<file path="src/rtl/factorial_rr_scheduler.sv">
// Round-robin scheduler sharing one iterative factorial engine (one multiply per clock) among NREQ requesters.
// Optional overflow detection is enabled by defining FACT_OVF_DETECT_EN; otherwise overflow is tied low.
module factorial_rr_scheduler #(
    parameter int NREQ = 4,
    parameter int NW   = 4,
    parameter int OW   = 32
) (
    input  logic               clk,
    input  logic               rst_n,
    input  logic [NREQ-1:0]    req,
    input  logic [NREQ*NW-1:0] num_flat,
    output logic [NREQ-1:0]    grant,
    output logic               busy,
    output logic [OW-1:0]      result,
    output logic [NREQ-1:0]    done,
    output logic               overflow
);

    localparam int PW = (NREQ > 1) ? $clog2(NREQ) : 1;

    typedef enum logic [1:0] {IDLE, MULT, DONE} state_t;

    state_t            state, state_d;
    logic [PW-1:0]     ptr, ptr_d;
    logic [PW-1:0]     owner, owner_d;
    logic [PW-1:0]     pick;
    logic              pick_vld;
    logic [NW-1:0]     n, n_d;
    logic [NW:0]       i, i_d;
    logic [OW-1:0]     acc, acc_d;
    logic [NREQ-1:0]   grant_d;
    logic [NREQ-1:0]   done_d;
    logic [OW-1:0]     result_d;
    logic              busy_d;

    // Low OW bits of the 2*OW-bit product; this is all the accumulator keeps.
    function automatic logic [OW-1:0] mul_lo(input logic [OW-1:0] a, input logic [NW:0] b);
        return OW'({{OW{1'b0}}, a} * {{(2*OW-NW-1){1'b0}}, b});
    endfunction

`ifdef FACT_OVF_DETECT_EN
    logic ovf_flag, ovf_flag_d;
    logic overflow_d;

    function automatic logic mul_hi_nz(input logic [OW-1:0] a, input logic [NW:0] b);
        logic [2*OW-1:0] full;
        full = {{OW{1'b0}}, a} * {{(2*OW-NW-1){1'b0}}, b};
        return |full[2*OW-1:OW];
    endfunction
`else
    assign overflow = 1'b0;
`endif

    // First pending requester at or above the pointer, wrapping; lowest offset wins.
    always_comb begin
        pick     = '0;
        pick_vld = 1'b0;
        for (int j = NREQ - 1; j >= 0; j--) begin
            if (req[(int'(ptr) + j) % NREQ]) begin
                pick     = PW'((int'(ptr) + j) % NREQ);
                pick_vld = 1'b1;
            end
        end
    end

    always_ff @(posedge clk or negedge rst_n) begin
        if (!rst_n) begin
            state <= IDLE;
        end else begin
            state <= state_d;
        end
    end

    always_comb begin
        state_d = state;
        case (state)
            IDLE:    if (pick_vld) state_d = MULT;
            MULT:    if (i >= {1'b0, n}) state_d = DONE;
            DONE:    state_d = IDLE;
            default: state_d = IDLE;
        endcase
    end

    always_comb begin
        ptr_d    = ptr;
        owner_d  = owner;
        n_d      = n;
        i_d      = i;
        acc_d    = acc;
        grant_d  = grant;
        done_d   = '0;
        result_d = result;
`ifdef FACT_OVF_DETECT_EN
        ovf_flag_d = ovf_flag;
        overflow_d = overflow;
`endif
        case (state)
            IDLE: begin
                if (pick_vld) begin
                    grant_d = NREQ'(1) << pick;
                    owner_d = pick;
                    n_d     = num_flat[int'(pick)*NW +: NW];
                    acc_d   = OW'(1);
                    i_d     = (NW+1)'(1);
`ifdef FACT_OVF_DETECT_EN
                    ovf_flag_d = 1'b0;
`endif
                end
            end
            MULT: begin
                acc_d = mul_lo(acc, i);
                i_d   = i + 1'b1;
`ifdef FACT_OVF_DETECT_EN
                if (mul_hi_nz(acc, i)) ovf_flag_d = 1'b1;
`endif
            end
            DONE: begin
                result_d = acc;
                done_d   = grant;
                grant_d  = '0;
                ptr_d    = (owner == PW'(NREQ - 1)) ? '0 : owner + 1'b1;
`ifdef FACT_OVF_DETECT_EN
                overflow_d = ovf_flag;
`endif
            end
            default: ;
        endcase
        busy_d = (state_d != IDLE);
    end

    always_ff @(posedge clk or negedge rst_n) begin
        if (!rst_n) begin
            ptr    <= '0;
            owner  <= '0;
            n      <= '0;
            i      <= '0;
            acc    <= '0;
            grant  <= '0;
            done   <= '0;
            result <= '0;
            busy   <= 1'b0;
        end else begin
            ptr    <= ptr_d;
            owner  <= owner_d;
            n      <= n_d;
            i      <= i_d;
            acc    <= acc_d;
            grant  <= grant_d;
            done   <= done_d;
            result <= result_d;
            busy   <= busy_d;
        end
    end

`ifdef FACT_OVF_DETECT_EN
    always_ff @(posedge clk or negedge rst_n) begin
        if (!rst_n) begin
            ovf_flag <= 1'b0;
            overflow <= 1'b0;
        end else begin
            ovf_flag <= ovf_flag_d;
            overflow <= overflow_d;
        end
    end
`endif

endmodule

</file>
<file path="config.mk">
export PLATFORM = ihp-sg13g2
export DESIGN_NAME = factorial_rr_scheduler
export DESIGN_NICKNAME = d
export VERILOG_FILES = /design/src/rtl/factorial_rr_scheduler.sv
export SDC_FILE = /design/constraint.sdc
export NUM_CORES = 1
export LEC_CHECK = 0
export ABC_AREA = 1
export BUFFER_PORTS_ARGS = -buffer_cell sg13g2_buf_2
export CORE_MARGIN = 24
export CORE_UTILIZATION = 55
export CTS_CLUSTER_DIAMETER = 120
export DETAILED_ROUTE_END_ITERATION = 8
export PLACE_DENSITY = 0.82
export SYNTH_ARGS = -nofsm -noshare
export SYNTH_HDL_FRONTEND = slang
export SYNTH_SLANG_ARGS = --single-unit
</file>
<file path="constraint.sdc">
create_clock -name clk -period 3.3 [get_ports clk]
set_input_delay 0.825 -clock clk [delete_from_list [all_inputs] [get_ports clk]]
set_output_delay 0.825 -clock clk [all_outputs]
set_load 0.05 [all_outputs]
</file>
==> qor.csv, run 1 <==
stage,metric,value,unit
hold_path,hold_path_end,done[0]$_DFF_PN0_,
cts,cts_buffer_depth,2,
setup_path,crit_top_cell,nand2_2,
yosys,synth_area,0.01513,mm²
yosys,synthFlopType,dfrbpq_1,
yosys,synth.net_count,1308,
global_routing,grt_pass1_wl,44.38,mm
floorplan,fp-row-count,43,
detailed_routing,drtIter0Drc,396,
cells_and_area,drive_above_1_share,0.1157,
cells_and_area,fin_area,0.01654,mm²
cts,path_clk_slew,0.03,ns
setup_path,cp-start-kind,flip-flop,
cells_and_area,final-seq-area,0.004320,mm²
timing,tns,0,ns
yosys,postSynthAreaPerCell,11.76,µm²
global_routing,grt_start_max_net_pins,17,
detailed_routing,wire_per_inst,19.96,µm
timing,hold-worst-slack,0.2930,ns
hold_path,hp-class,reg2reg,
floorplan,die-height,213.8,µm
floorplan,taps,0,
timing,worst_slew_pin_slew,0.2667,ns
global_routing,grt_pass1_vias,7532,
status,violations,max-fanout violations,
timing,rsz0062_at_grt,yes,
global_routing,grt.total_usage,0.07980,
timing,maxSlewViolCount,0,
status,outcome,"complete, but fails checks",
cts,clockRootBuffer,buf_8,
floorplan,die_area,0.04573,mm²
placed_design,detailed_place_hpwl,22.31,mm
setup_path,endpoint_kind,flip-flop,
power_and_ir_drop,ir_worst_vdd,9.945,mV
setup_path,cp_slowest_cell,dfrbpq_1,
cts,clk_latency,0.31,ns
setup_path,timing_worst_setup_path_type,reg2reg,
global_routing,antenna_found_initial,0,
yosys,synth.distinct_cells,28,
placed_design,io_buffers,62,
placed_design,pre_cts_ws,0.1094,ns
timing,slew_headroom,0.8936,
floorplan,coreArea,0.02692,mm²
yosys,ys_ff_latch,88,
flow_run,max_cap_violations,0,
cells_and_area,antennaDiodeCount,0,
timing,fin_skew,0.02657,ns
timing,worst_slack,0.1097,ns
setup_path,worstReg2RegStart,i[4]$_DFFE_PN0P_,
setup_path,reg2regPathDepth,36,
timing,drv_fanout,1,
hold_path,min_path_cells,2,
setup_path,r2r_slack,0.11,ns
detailed_routing,drtPass1Iterations,5,
floorplan,io_pins,64,
cts,cts-hold-fix-buffers,0,
cts,cts.sink_count,88,
global_routing,overflow,0,
cts,cts_made_buffers,17,
detailed_routing,dr_wl_metal4,821,µm
placed_design,gp_congestion,0.5396,
power_and_ir_drop,power.density,344.8,mW/mm²
timing,clock.fmax,0.3135,GHz
timing,hold_viol,0,
cells_and_area,multi_input_area,0.009355,mm²
power_and_ir_drop,p_leak,736.6,nW
setup_path,crit_path_max_incr_delay,0.25,ns
timing,setup_violations,0,
detailed_routing,detail-route-antenna-nets,0,
detailed_routing,wl_metal3,11.69,mm
yosys,synthCells,1286,
floorplan,initial_utilization,0.5620,
timing,period_share,0.9668,
setup_path,r2r_end,acc[28]$_DFFE_PN0P_,
floorplan,die_w,213.8,µm
detailed_routing,vias_per_cell,5.670,
timing,period_minus_slack,3.190,ns
setup_path,critPathRequiredTime,3.47,ns
cells_and_area,final_common_cell,nand2_1,
detailed_routing,vias,7887,
setup_path,cp.arrival,3.36,ns
placed_design,dpl_cell_area,0.01550,mm²
cells_and_area,final_cell_mix,"nand2_1 (229), inv_1 (163), nor2_1 (136), xnor2_1 (105), a21oi_1 (100)",
cells_and_area,syn2layout_area_growth,9.320,%
detailed_routing,routed_wl,27.77,mm
cts,htreeDepth,4,
hold_path,hold_start,grant[0]$_DFFE_PN0P_,
yosys,seq_area_frac_synth,0.2850,
cells_and_area,num-fill-cells,1465,
detailed_routing,wl_metal2,15.26,mm
power_and_ir_drop,p_total,5.702,mW
yosys,yosys_warnings,1,
cells_and_area,finalNetCount,1407,
detailed_routing,drc,0,
cts,cts_tree,done,
setup_path,crit_fanout,6,
layout make-up:
| cell class | count | share of cell area |
|---|---|---|
| multi-input combinational | 971 | 0.5657 |
| clock inverter | 8 | 0.002633 |
| clock buffer | 17 | 0.04532 |
| sequential | 88 | 0.2612 |
| tie | 1 | 0.0004389 |
| inverter | 161 | 0.05365 |
| timing repair buffer | 145 | 0.07099 |
routing by layer:
| layer | share of wire | up-vias | GRT usage |
|---|---|---|---|
| Metal1 | - | 4244 | - |
| Metal2 | 0.55 | 3488 | 0.2013 |
| Metal3 | 0.42 | 155 | 0.1259 |
| Metal4 | 0.030 | 0 | 0 |
| Metal5 | 0 | - | 0 |
stage by stage:
step           instances  utilization
2_1_floorplan       1286            -
3_3_place_gp        1339       0.5759
3_5_place_dp        1339       0.5759
4_1_cts             1364       0.6053
5_1_grt             1391       0.6144
6_report            1391       0.6144
sequential cells by signal (all words and copies together) (netlist names):
| register | count |
|---|---|
| state | 2 |
| grant | 4 |
| owner | 2 |
| acc | 32 |
| busy | 1 |
| ptr | 2 |
| done | 4 |
| result | 32 |
| n | 4 |
| i | 5 |
worst max-delay path by stage:
| stage | from | to | slack [ns] | depth (start not counted) |
|---|---|---|---|---|
| 4_1_cts | i[3]$_DFFE_PN0P_ | acc[30]$_DFFE_PN0P_ | 0.09 | 35 |
| 6_report | i[4]$_DFFE_PN0P_ | acc[28]$_DFFE_PN0P_ | 0.11 | 36 |
| 3_5_place_dp | i[3]$_DFFE_PN0P_ | acc[30]$_DFFE_PN0P_ | 0.11 | 35 |
| 2_1_floorplan | acc[1]$_DFFE_PN0P_ | acc[31]$_DFFE_PN0P_ | 0.52 | 40 |
| 5_1_grt | acc[2]$_DFFE_PN0P_ | acc[28]$_DFFE_PN0P_ | -0.22 | 36 |
| 3_3_place_gp | i[4]$_DFFE_PN0P_ | acc[31]$_DFFE_PN0P_ | 0.19 | 36 |
cell families after synthesis:
group           Yosys count  synth area share
compound gates          206            0.1288
other cells               1         0.0004798
buf+inv                 226           0.09776
simple gates            591            0.3186
flops                    88            0.2850
mux                      10           0.01200
xor+xnor                164            0.1574
where the power goes:
group	internal, mW	switching [mW]
logic	0.810	1.55
registers	2.01	0.265
clock network	0.733	0.334
critical path, delay by kind of cell, from the launching register on:
family          cells  cell delay [ns]
simple gates       26             1.60
xor+xnor            6             0.83
flops               1             0.25
compound gates      2             0.21
buf+inv             2             0.18
synth_stat cells (4+ instances only):
| library cell | number | area share |
|---|---|---|
| nand3_1 | 49 | 0.029 |
| inv_1 | 157 | 0.056 |
| a21oi_1 | 100 | 0.060 |
| a21o_1 | 10 | 0.0084 |
| o21ai_1 | 80 | 0.048 |
| nand2_2 | 54 | 0.039 |
| xor2_1 | 59 | 0.057 |
| nand3b_1 | 7 | 0.0059 |
| buf_1 | 53 | 0.025 |
| a22oi_1 | 12 | 0.0086 |
| dfrbpq_1 | 88 | 0.29 |
| xnor2_1 | 105 | 0.10 |
| nor2b_1 | 43 | 0.026 |
| inv_2 | 4 | 0.0019 |
| nor2_1 | 136 | 0.065 |
| nand2b_1 | 41 | 0.025 |
| nand2_1 | 236 | 0.11 |
| or2_1 | 18 | 0.011 |
| buf_8 | 4 | 0.0062 |
| buf_4 | 8 | 0.0077 |
| mux2_1 | 10 | 0.012 |
repair_timing:
action	4_1_cts	5_1_grt
endpoints found under the setup margin	0	7
setup buffers	0	27
gates resized for setup	0	19
Note: power is estimated with default switching activity, not from simulation.
==> run 2: changes to the inputs <==
CORE_MARGIN = not set   (was 24)
==> run 2 against run 1 <==
The flow still finishes with violations (max-fanout violations). Largest power group unchanged. Register-to-register slack worse by 0.08 ns. Via count up 0.28%. Sequential share of layout area about the same. Routed wire length down 0.88%. Largest cell class unchanged. Sequential cell count did not move. Highest routed layer unchanged.
==> qor.csv, run 2 (synthesis results as in run 1) <==
stage,metric,value,unit,change
timing,period_minus_slack,3.273,ns,was 3.190 ns
timing,setup_violations,0,,unchanged
cells_and_area,finalNetCount,1411,,was 1407
setup_path,cp.arrival,3.45,ns,was 3.36 ns
cts,htreeDepth,4,,unchanged
global_routing,grt.total_usage,0.08782,,was 0.07980
placed_design,dpl_cell_area,0.01549,mm²,was 0.01550 mm²
global_routing,grt_pass1_vias,7460,,was 7532
status,violations,max-fanout violations,,unchanged
hold_path,hp-class,reg2reg,,unchanged
cells_and_area,final_cell_mix,"nand2_1 (234), inv_1 (164), nor2_1 (134), xnor2_1 (105), a21oi_1 (99)",,"was nand2_1 (229), inv_1 (163), nor2_1 (136), xnor2_1 (105), a21oi_1 (100)"
cells_and_area,final_common_cell,nand2_1,,unchanged
timing,rsz0062_at_grt,yes,,unchanged
setup_path,reg2regPathDepth,35,,was 36
cts,clockRootBuffer,buf_8,,unchanged
power_and_ir_drop,ir_worst_vdd,6.703,mV,was 9.945 mV
detailed_routing,wl_metal2,15.31,mm,was 15.26 mm
cts,clk_latency,0.31,ns,about the same
detailed_routing,wl_metal3,11.06,mm,was 11.69 mm
floorplan,io_pins,64,,unchanged
cells_and_area,drive_above_1_share,0.1097,,was 0.1157
power_and_ir_drop,power.density,343.7,mW/mm²,was 344.8 mW/mm²
timing,drv_fanout,1,,unchanged
detailed_routing,vias_per_cell,5.670,,about the same
timing,worst_slack,0.02678,ns,was 0.1097 ns
timing,period_share,0.9919,,was 0.9668
floorplan,initial_utilization,0.5636,,was 0.5620
power_and_ir_drop,p_total,5.688,mW,was 5.702 mW
setup_path,crit_fanout,5,,was 6
timing,maxSlewViolCount,0,,unchanged
setup_path,crit_top_cell,nand2_2,,unchanged
placed_design,pre_cts_ws,0.1358,ns,was 0.1094 ns
cells_and_area,fin_area,0.01655,mm²,was 0.01654 mm²
cells_and_area,antennaDiodeCount,0,,unchanged
detailed_routing,drc,0,,unchanged
floorplan,taps,0,,unchanged
placed_design,detailed_place_hpwl,21.73,mm,was 22.31 mm
timing,slew_headroom,0.8300,,was 0.8936
cts,cts_made_buffers,17,,unchanged
floorplan,fp-row-count,43,,unchanged
detailed_routing,dr_wl_metal4,1.150,mm,was 821 µm
flow_run,max_cap_violations,0,,unchanged
global_routing,antenna_found_initial,0,,unchanged
placed_design,gp_congestion,0.4429,,was 0.5396
detailed_routing,drtPass1Iterations,4,,was 5
timing,hold_viol,0,,unchanged
timing,clock.fmax,0.3055,GHz,was 0.3135 GHz
detailed_routing,detail-route-antenna-nets,0,,unchanged
detailed_routing,routed_wl,27.52,mm,was 27.77 mm
setup_path,r2r_end,acc[24]$_DFFE_PN0P_,,was acc[28]$_DFFE_PN0P_
setup_path,timing_worst_setup_path_type,reg2reg,,unchanged
floorplan,die-height,200.8,µm,was 213.8 µm
cts,path_clk_slew,0.03,ns,about the same
detailed_routing,wire_per_inst,19.73,µm,was 19.96 µm
status,outcome,"complete, but fails checks",,unchanged
detailed_routing,drtIter0Drc,385,,was 396
timing,tns,0,ns,unchanged
timing,fin_skew,0.03588,ns,was 0.02657 ns
cells_and_area,syn2layout_area_growth,9.404,%,was 9.320%
floorplan,die_w,200.8,µm,was 213.8 µm
global_routing,overflow,0,,unchanged
cells_and_area,num-fill-cells,1467,,was 1465
floorplan,die_area,0.04034,mm²,was 0.04573 mm²
global_routing,grt_start_max_net_pins,17,,unchanged
cts,cts.sink_count,88,,unchanged
floorplan,coreArea,0.02684,mm²,was 0.02692 mm²
hold_path,hold_start,grant[0]$_DFFE_PN0P_,,unchanged
detailed_routing,vias,7909,,was 7887
placed_design,place_inst,1338,,was 1339
setup_path,crit_path_max_incr_delay,0.22,ns,was 0.25 ns
cells_and_area,largest_registers,"acc (32), result (32), i (5)",,unchanged
hold_path,hold_path_end,done[0]$_DFF_PN0_,,unchanged
setup_path,cp-start-kind,flip-flop,,unchanged
setup_path,critPathRequiredTime,3.48,ns,was 3.47 ns
setup_path,r2r_slack,0.03,ns,was 0.11 ns
cts,cts-hold-fix-buffers,0,,unchanged
cts,cts_tree,done,,unchanged
power_and_ir_drop,p_leak,727.2,nW,was 736.6 nW
setup_path,cp_slowest_cell,dfrbpq_2,,was dfrbpq_1
hold_path,min_path_cells,2,,unchanged
timing,worst_slew_pin_slew,0.4263,ns,was 0.2667 ns
setup_path,endpoint_kind,flip-flop,,unchanged
global_routing,grt_pass1_wl,43.01,mm,was 44.38 mm
setup_path,worstReg2RegStart,acc[1]$_DFFE_PN0P_,,was i[4]$_DFFE_PN0P_
cells_and_area,final_cell_count_no_fill,1395,,was 1391
placed_design,io_buffers,62,,unchanged
cts,cts_buffer_depth,2,,unchanged
==> run 2: cell count changes in the layout (fill, tap and decap cells not counted), moves of 2 or more <==
cell,delta
nand2_1,+5
dfrbpq_1,+2
buf_2,-3
dfrbpq_2,-2
buf_1,+7
nor2_2,+2
nand2_2,-5
nor2_1,-2
==> run 2: layout make-up <==
type                            instances  area [µm²]  area share
Timing Repair Buffer                  149        1198     0.07236
Multi-Input combinational cell        971        9350      0.5650
Clock inverter                          8       43.55    0.002631
Clock buffer                           17       749.3     0.04528
Inverter                              161       885.4     0.05350
Tie cell                                1       7.258   0.0004385
Sequential cell                        88        4316      0.2608
==> run 2: worst max-delay path, delay by kind of cell (launching register included) <==
family                 cells  cell delay, ns
AND/OR/NAND/NOR           21            1.43
XOR/XNOR                   6            0.94
buffers and inverters      6            0.36
flip-flops                 1            0.22
AO/OA/AOI/OAI              2            0.18
==> run 2: layer usage <==
metal | vias up | share of wire | GRT usage
Metal1 | 4250 | - | -
Metal2 | 3481 | 0.56 | 0.2254
Metal3 | 178 | 0.40 | 0.1331
Metal4 | 0 | 0.042 | 0.002434
Metal5 | - | 0 | 0
==> run 2: worst max path at each step <==
stage                        from                  end  slack (ns)  cells after the start
2_1_floorplan  acc[1]$_DFFE_PN0P_  acc[31]$_DFFE_PN0P_        0.52                     40
3_3_place_gp   acc[2]$_DFFE_PN0P_  acc[31]$_DFFE_PN0P_        0.25                     39
3_5_place_dp     i[3]$_DFFE_PN0P_  acc[31]$_DFFE_PN0P_        0.14                     37
4_1_cts          i[3]$_DFFE_PN0P_  acc[31]$_DFFE_PN0P_        0.11                     36
5_1_grt        acc[1]$_DFFE_PN0P_  acc[28]$_DFFE_PN0P_       -0.24                     34
6_report       acc[1]$_DFFE_PN0P_  acc[24]$_DFFE_PN0P_        0.03                     35
==> run 2: stage by stage <==
step	utilization	hold WS, ns
CTS	0.6068	0.2987
detailed placement	0.5773	0.2864
floorplan	-	0.2720
global route	0.6166	0.3077
global placement	0.5773	0.2841
finish	0.6166	0.2965
==> run 2: power breakdown <==
part	internal [mW]	total, mW	switching, mW
clock network	0.733	1.08	0.342
registers	2.01	2.27	0.261
logic	0.806	2.34	1.53
total	3.55	5.69	2.14
==> run 2: repair_timing <==
| item | in CTS | in global routing |
|---|---|---|
| endpoints found under the setup margin | 0 | 6 |
| resized for setup | 0 | 11 |
| setup buffers | 0 | 32 |
==> run 3: changes to the inputs <==
MAX_ROUTING_LAYER = Metal4   (was not set)
PLACE_DENSITY = 0.74   (was 0.82)
SKIP_CTS_REPAIR_TIMING = 1   (was not set)
==> run 3 against run 2 <==
Via count down 0.54%. Critical path type unchanged. The flow still finishes with violations (max-fanout violations). Sequential cell count unchanged. Non-clock buffer count up 9. Clock power about the same. Setup slack better by 0.11 ns. Largest power group unchanged.
==> qor.csv, run 3 (synthesis results as in run 1) <==
stage,metric,value,unit,change
power_and_ir_drop,pwr-share-comb,0.416,,was 0.411
detailed_routing,drc,0,,unchanged
timing,hold_viol,0,,unchanged
detailed_routing,wl_metal3,11.97,mm,was 11.06 mm
detailed_routing,drtPass1Iterations,4,,unchanged
setup_path,worstReg2RegStart,acc[1]$_DFFE_PN0P_,,unchanged
cts,cts_buffer_depth,2,,unchanged
floorplan,fp-row-count,43,,unchanged
placed_design,io_buffers,62,,unchanged
setup_path,timing.critical_path.buf_inv,2,,was 6
cells_and_area,drive_above_1_share,0.1211,,was 0.1097
setup_path,crit_path_max_incr_delay,0.23,ns,was 0.22 ns
setup_path,crit_top_cell,nand2_2,,unchanged
cts,cts.sink_count,88,,unchanged
setup_path,crit_fanout,6,,was 5
cells_and_area,antennaDiodeCount,0,,unchanged
cells_and_area,final_cell_mix,"nand2_1 (230), inv_1 (163), nor2_1 (132), xnor2_1 (105), a21oi_1 (99)",,"was nand2_1 (234), inv_1 (164), nor2_1 (134), xnor2_1 (105), a21oi_1 (99)"
cells_and_area,syn2layout_area_growth,10.29,%,was 9.404%
global_routing,groute.layer.metal4.usage,0.0004425,,was 0.002434
cts,clk_latency,0.29,ns,was 0.31 ns
global_routing,antenna_found_initial,0,,unchanged
timing,slew_headroom,0.8332,,was 0.8300
global_routing,grt.total_usage,0.1239,,was 0.08782
setup_path,crit_family,simple AND/OR/NAND/NOR gates,,unchanged
cells_and_area,final_cell_count_no_fill,1404,,was 1395
power_and_ir_drop,power.density,342.7,mW/mm²,was 343.7 mW/mm²
timing,fin_skew,0.006376,ns,was 0.03588 ns
cts,htreeDepth,4,,unchanged
placed_design,gp_congestion,0.5428,,was 0.4429
timing,setup_violations,0,,unchanged
setup_path,endpoint_kind,flip-flop,,unchanged
power_and_ir_drop,seqPwrFrac,0.398,,was 0.399
cts,clockRootBuffer,buf_8,,unchanged
global_routing,top_usage_layer,Metal2,,unchanged
detailed_routing,routed_wl,27.49,mm,was 27.52 mm
hold_path,hold_start,grant[2]$_DFFE_PN0P_,,was grant[0]$_DFFE_PN0P_
setup_path,cp-start-kind,flip-flop,,unchanged
detailed_routing,vias,7866,,was 7909
timing,clock.fmax,0.3157,GHz,was 0.3055 GHz
global_routing,overflow,0,,unchanged
power_and_ir_drop,netSwitchingFraction,0.3759,,was 0.3758
detailed_routing,drtIter0Drc,333,,was 385
power_and_ir_drop,p_int,3.567,mW,was 3.550 mW
placed_design,place_inst,1339,,was 1338
timing,worst_slew_pin_slew,0.4183,ns,was 0.4263 ns
power_and_ir_drop,ir_worst_vdd,8.592,mV,was 6.703 mV
setup_path,crit_cells,39,,was 35
status,violations,max-fanout violations,,unchanged
cells_and_area,fin_area,0.01668,mm²,was 0.01655 mm²
hold_path,min_path_cells,2,,unchanged
timing,rsz0062_at_grt,yes,,unchanged
setup_path,crit_start,acc[1]$_DFFE_PN0P_,,unchanged
floorplan,die_w,200.8,µm,unchanged
cts,path_clk_slew,0.03,ns,about the same
setup_path,cp.arrival,3.34,ns,was 3.45 ns
power_and_ir_drop,clockPowerShare,0.186,,was 0.189
power_and_ir_drop,p_leak,715.5,nW,was 727.2 nW
placed_design,detailed_place_hpwl,21.77,mm,was 21.73 mm
setup_path,timing_worst_setup_path_type,reg2reg,,unchanged
cells_and_area,final_common_cell,nand2_1,,unchanged
timing,period_minus_slack,3.168,ns,was 3.273 ns
cells_and_area,largest_registers,"acc (32), result (32), i (5)",,unchanged
timing,maxSlewViolCount,0,,unchanged
floorplan,coreArea,0.02684,mm²,unchanged
status,outcome,"complete, but fails checks",,unchanged
global_routing,grt_use_metal3,0.1470,,was 0.1331
setup_path,cp_slowest_cell,dfrbpq_2,,unchanged
global_routing,grt_pass1_vias,7423,,was 7460
global_routing,grt_start_max_net_pins,17,,unchanged
detailed_routing,detail-route-antenna-nets,0,,unchanged
floorplan,io_pins,64,,unchanged
global_routing,grt_pass1_wl,43.45,mm,was 43.01 mm
floorplan,die_area,0.04034,mm²,unchanged
cells_and_area,finalNetCount,1420,,was 1411
floorplan,die-height,200.8,µm,unchanged
placed_design,dpl_cell_area,0.01550,mm²,was 0.01549 mm²
detailed_routing,vias_per_cell,5.603,,was 5.670
floorplan,initial_utilization,0.5636,,unchanged
hold_path,hp-class,reg2reg,,unchanged
detailed_routing,dr_wl_metal4,845,µm,was 1.150 mm
setup_path,critPathRequiredTime,3.48,ns,about the same
detailed_routing,wire_per_inst,19.58,µm,was 19.73 µm
power_and_ir_drop,p_sw,2.149,mW,was 2.137 mW
cts,cts_tree,done,,unchanged
timing,drv_fanout,1,,unchanged
detailed_routing,wl_metal2,14.67,mm,was 15.31 mm
timing,period_share,0.9600,,was 0.9919
global_routing,use_metal2,0.2180,,was 0.2254
cts,cts_made_buffers,17,,unchanged
cells_and_area,num-fill-cells,1500,,was 1467
setup_path,reg2regPathDepth,39,,was 35
floorplan,taps,0,,unchanged
flow_run,max_cap_violations,0,,unchanged
==> run 3: worst register-to-register path, delay by kind of cell (launching register included) <==
family          cells  stage delay (ns)
simple gates       31             1.88
xor+xnor            5             0.76
flops               1             0.23
buf+inv             2             0.16
compound gates      1             0.05
==> run 3: final cells by class <==
cell class,instances,area (µm²),area share
Clock buffer,17,749.3,0.04492
Clock inverter,8,43.55,0.002610
Tie cell,1,7.258,0.0004350
Sequential cell,88,4324,0.2592
Timing Repair Buffer,158,1297,0.07776
Inverter,161,887.2,0.05318
Multi-Input combinational cell,971,9375,0.5619
==> run 3: final timing paths <==
check                                             to  slack (ns)
max in group asynchronous        acc[22]$_DFFE_PN0P_        1.78
min in group asynchronous       grant[3]$_DFFE_PN0P_        0.74
worst max-delay path             acc[31]$_DFFE_PN0P_        0.13
worst min-delay path               done[2]$_DFF_PN0_        0.29
worst max register to register   acc[31]$_DFFE_PN0P_        0.13
worst min register to register     done[2]$_DFF_PN0_        0.29
==> run 3: routing by layer <==
metal | vias to the layer above | part of all wire
Metal1 | 4276 | -
Metal2 | 3445 | 0.53
Metal3 | 145 | 0.44
Metal4 | 0 | 0.031
Metal5 | - | 0
==> run 3: power by group through the flow <==
stage | sequential (mW) | combinational, mW | clock [mW]
final | 2.28 | 2.38 | 1.06
after global routing | 2.33 | 2.62 | 1.12
after CTS | 2.28 | 2.32 | 1.08
after detailed placement | 2.29 | 2.31 | 0
after global placement | 2.28 | 2.28 | 0
after floorplan | 2.42 | 1.62 | 0
==> run 3: stage by stage <==
stage	hold slack, ns	total power, mW	util	setup TNS, ns	setup WS [ns]
final	0.2878	5.717	0.6216	0	0.1320
after global routing	0.3038	6.068	0.6216	-0.5381	-0.1472
after CTS	0.2910	5.681	0.6072	0	0.07299
after detailed placement	0.2816	4.599	0.5776	0	0.09044
after global placement	0.2798	4.563	0.5776	0	0.1616
after floorplan	0.2720	4.041	-	0	0.5241
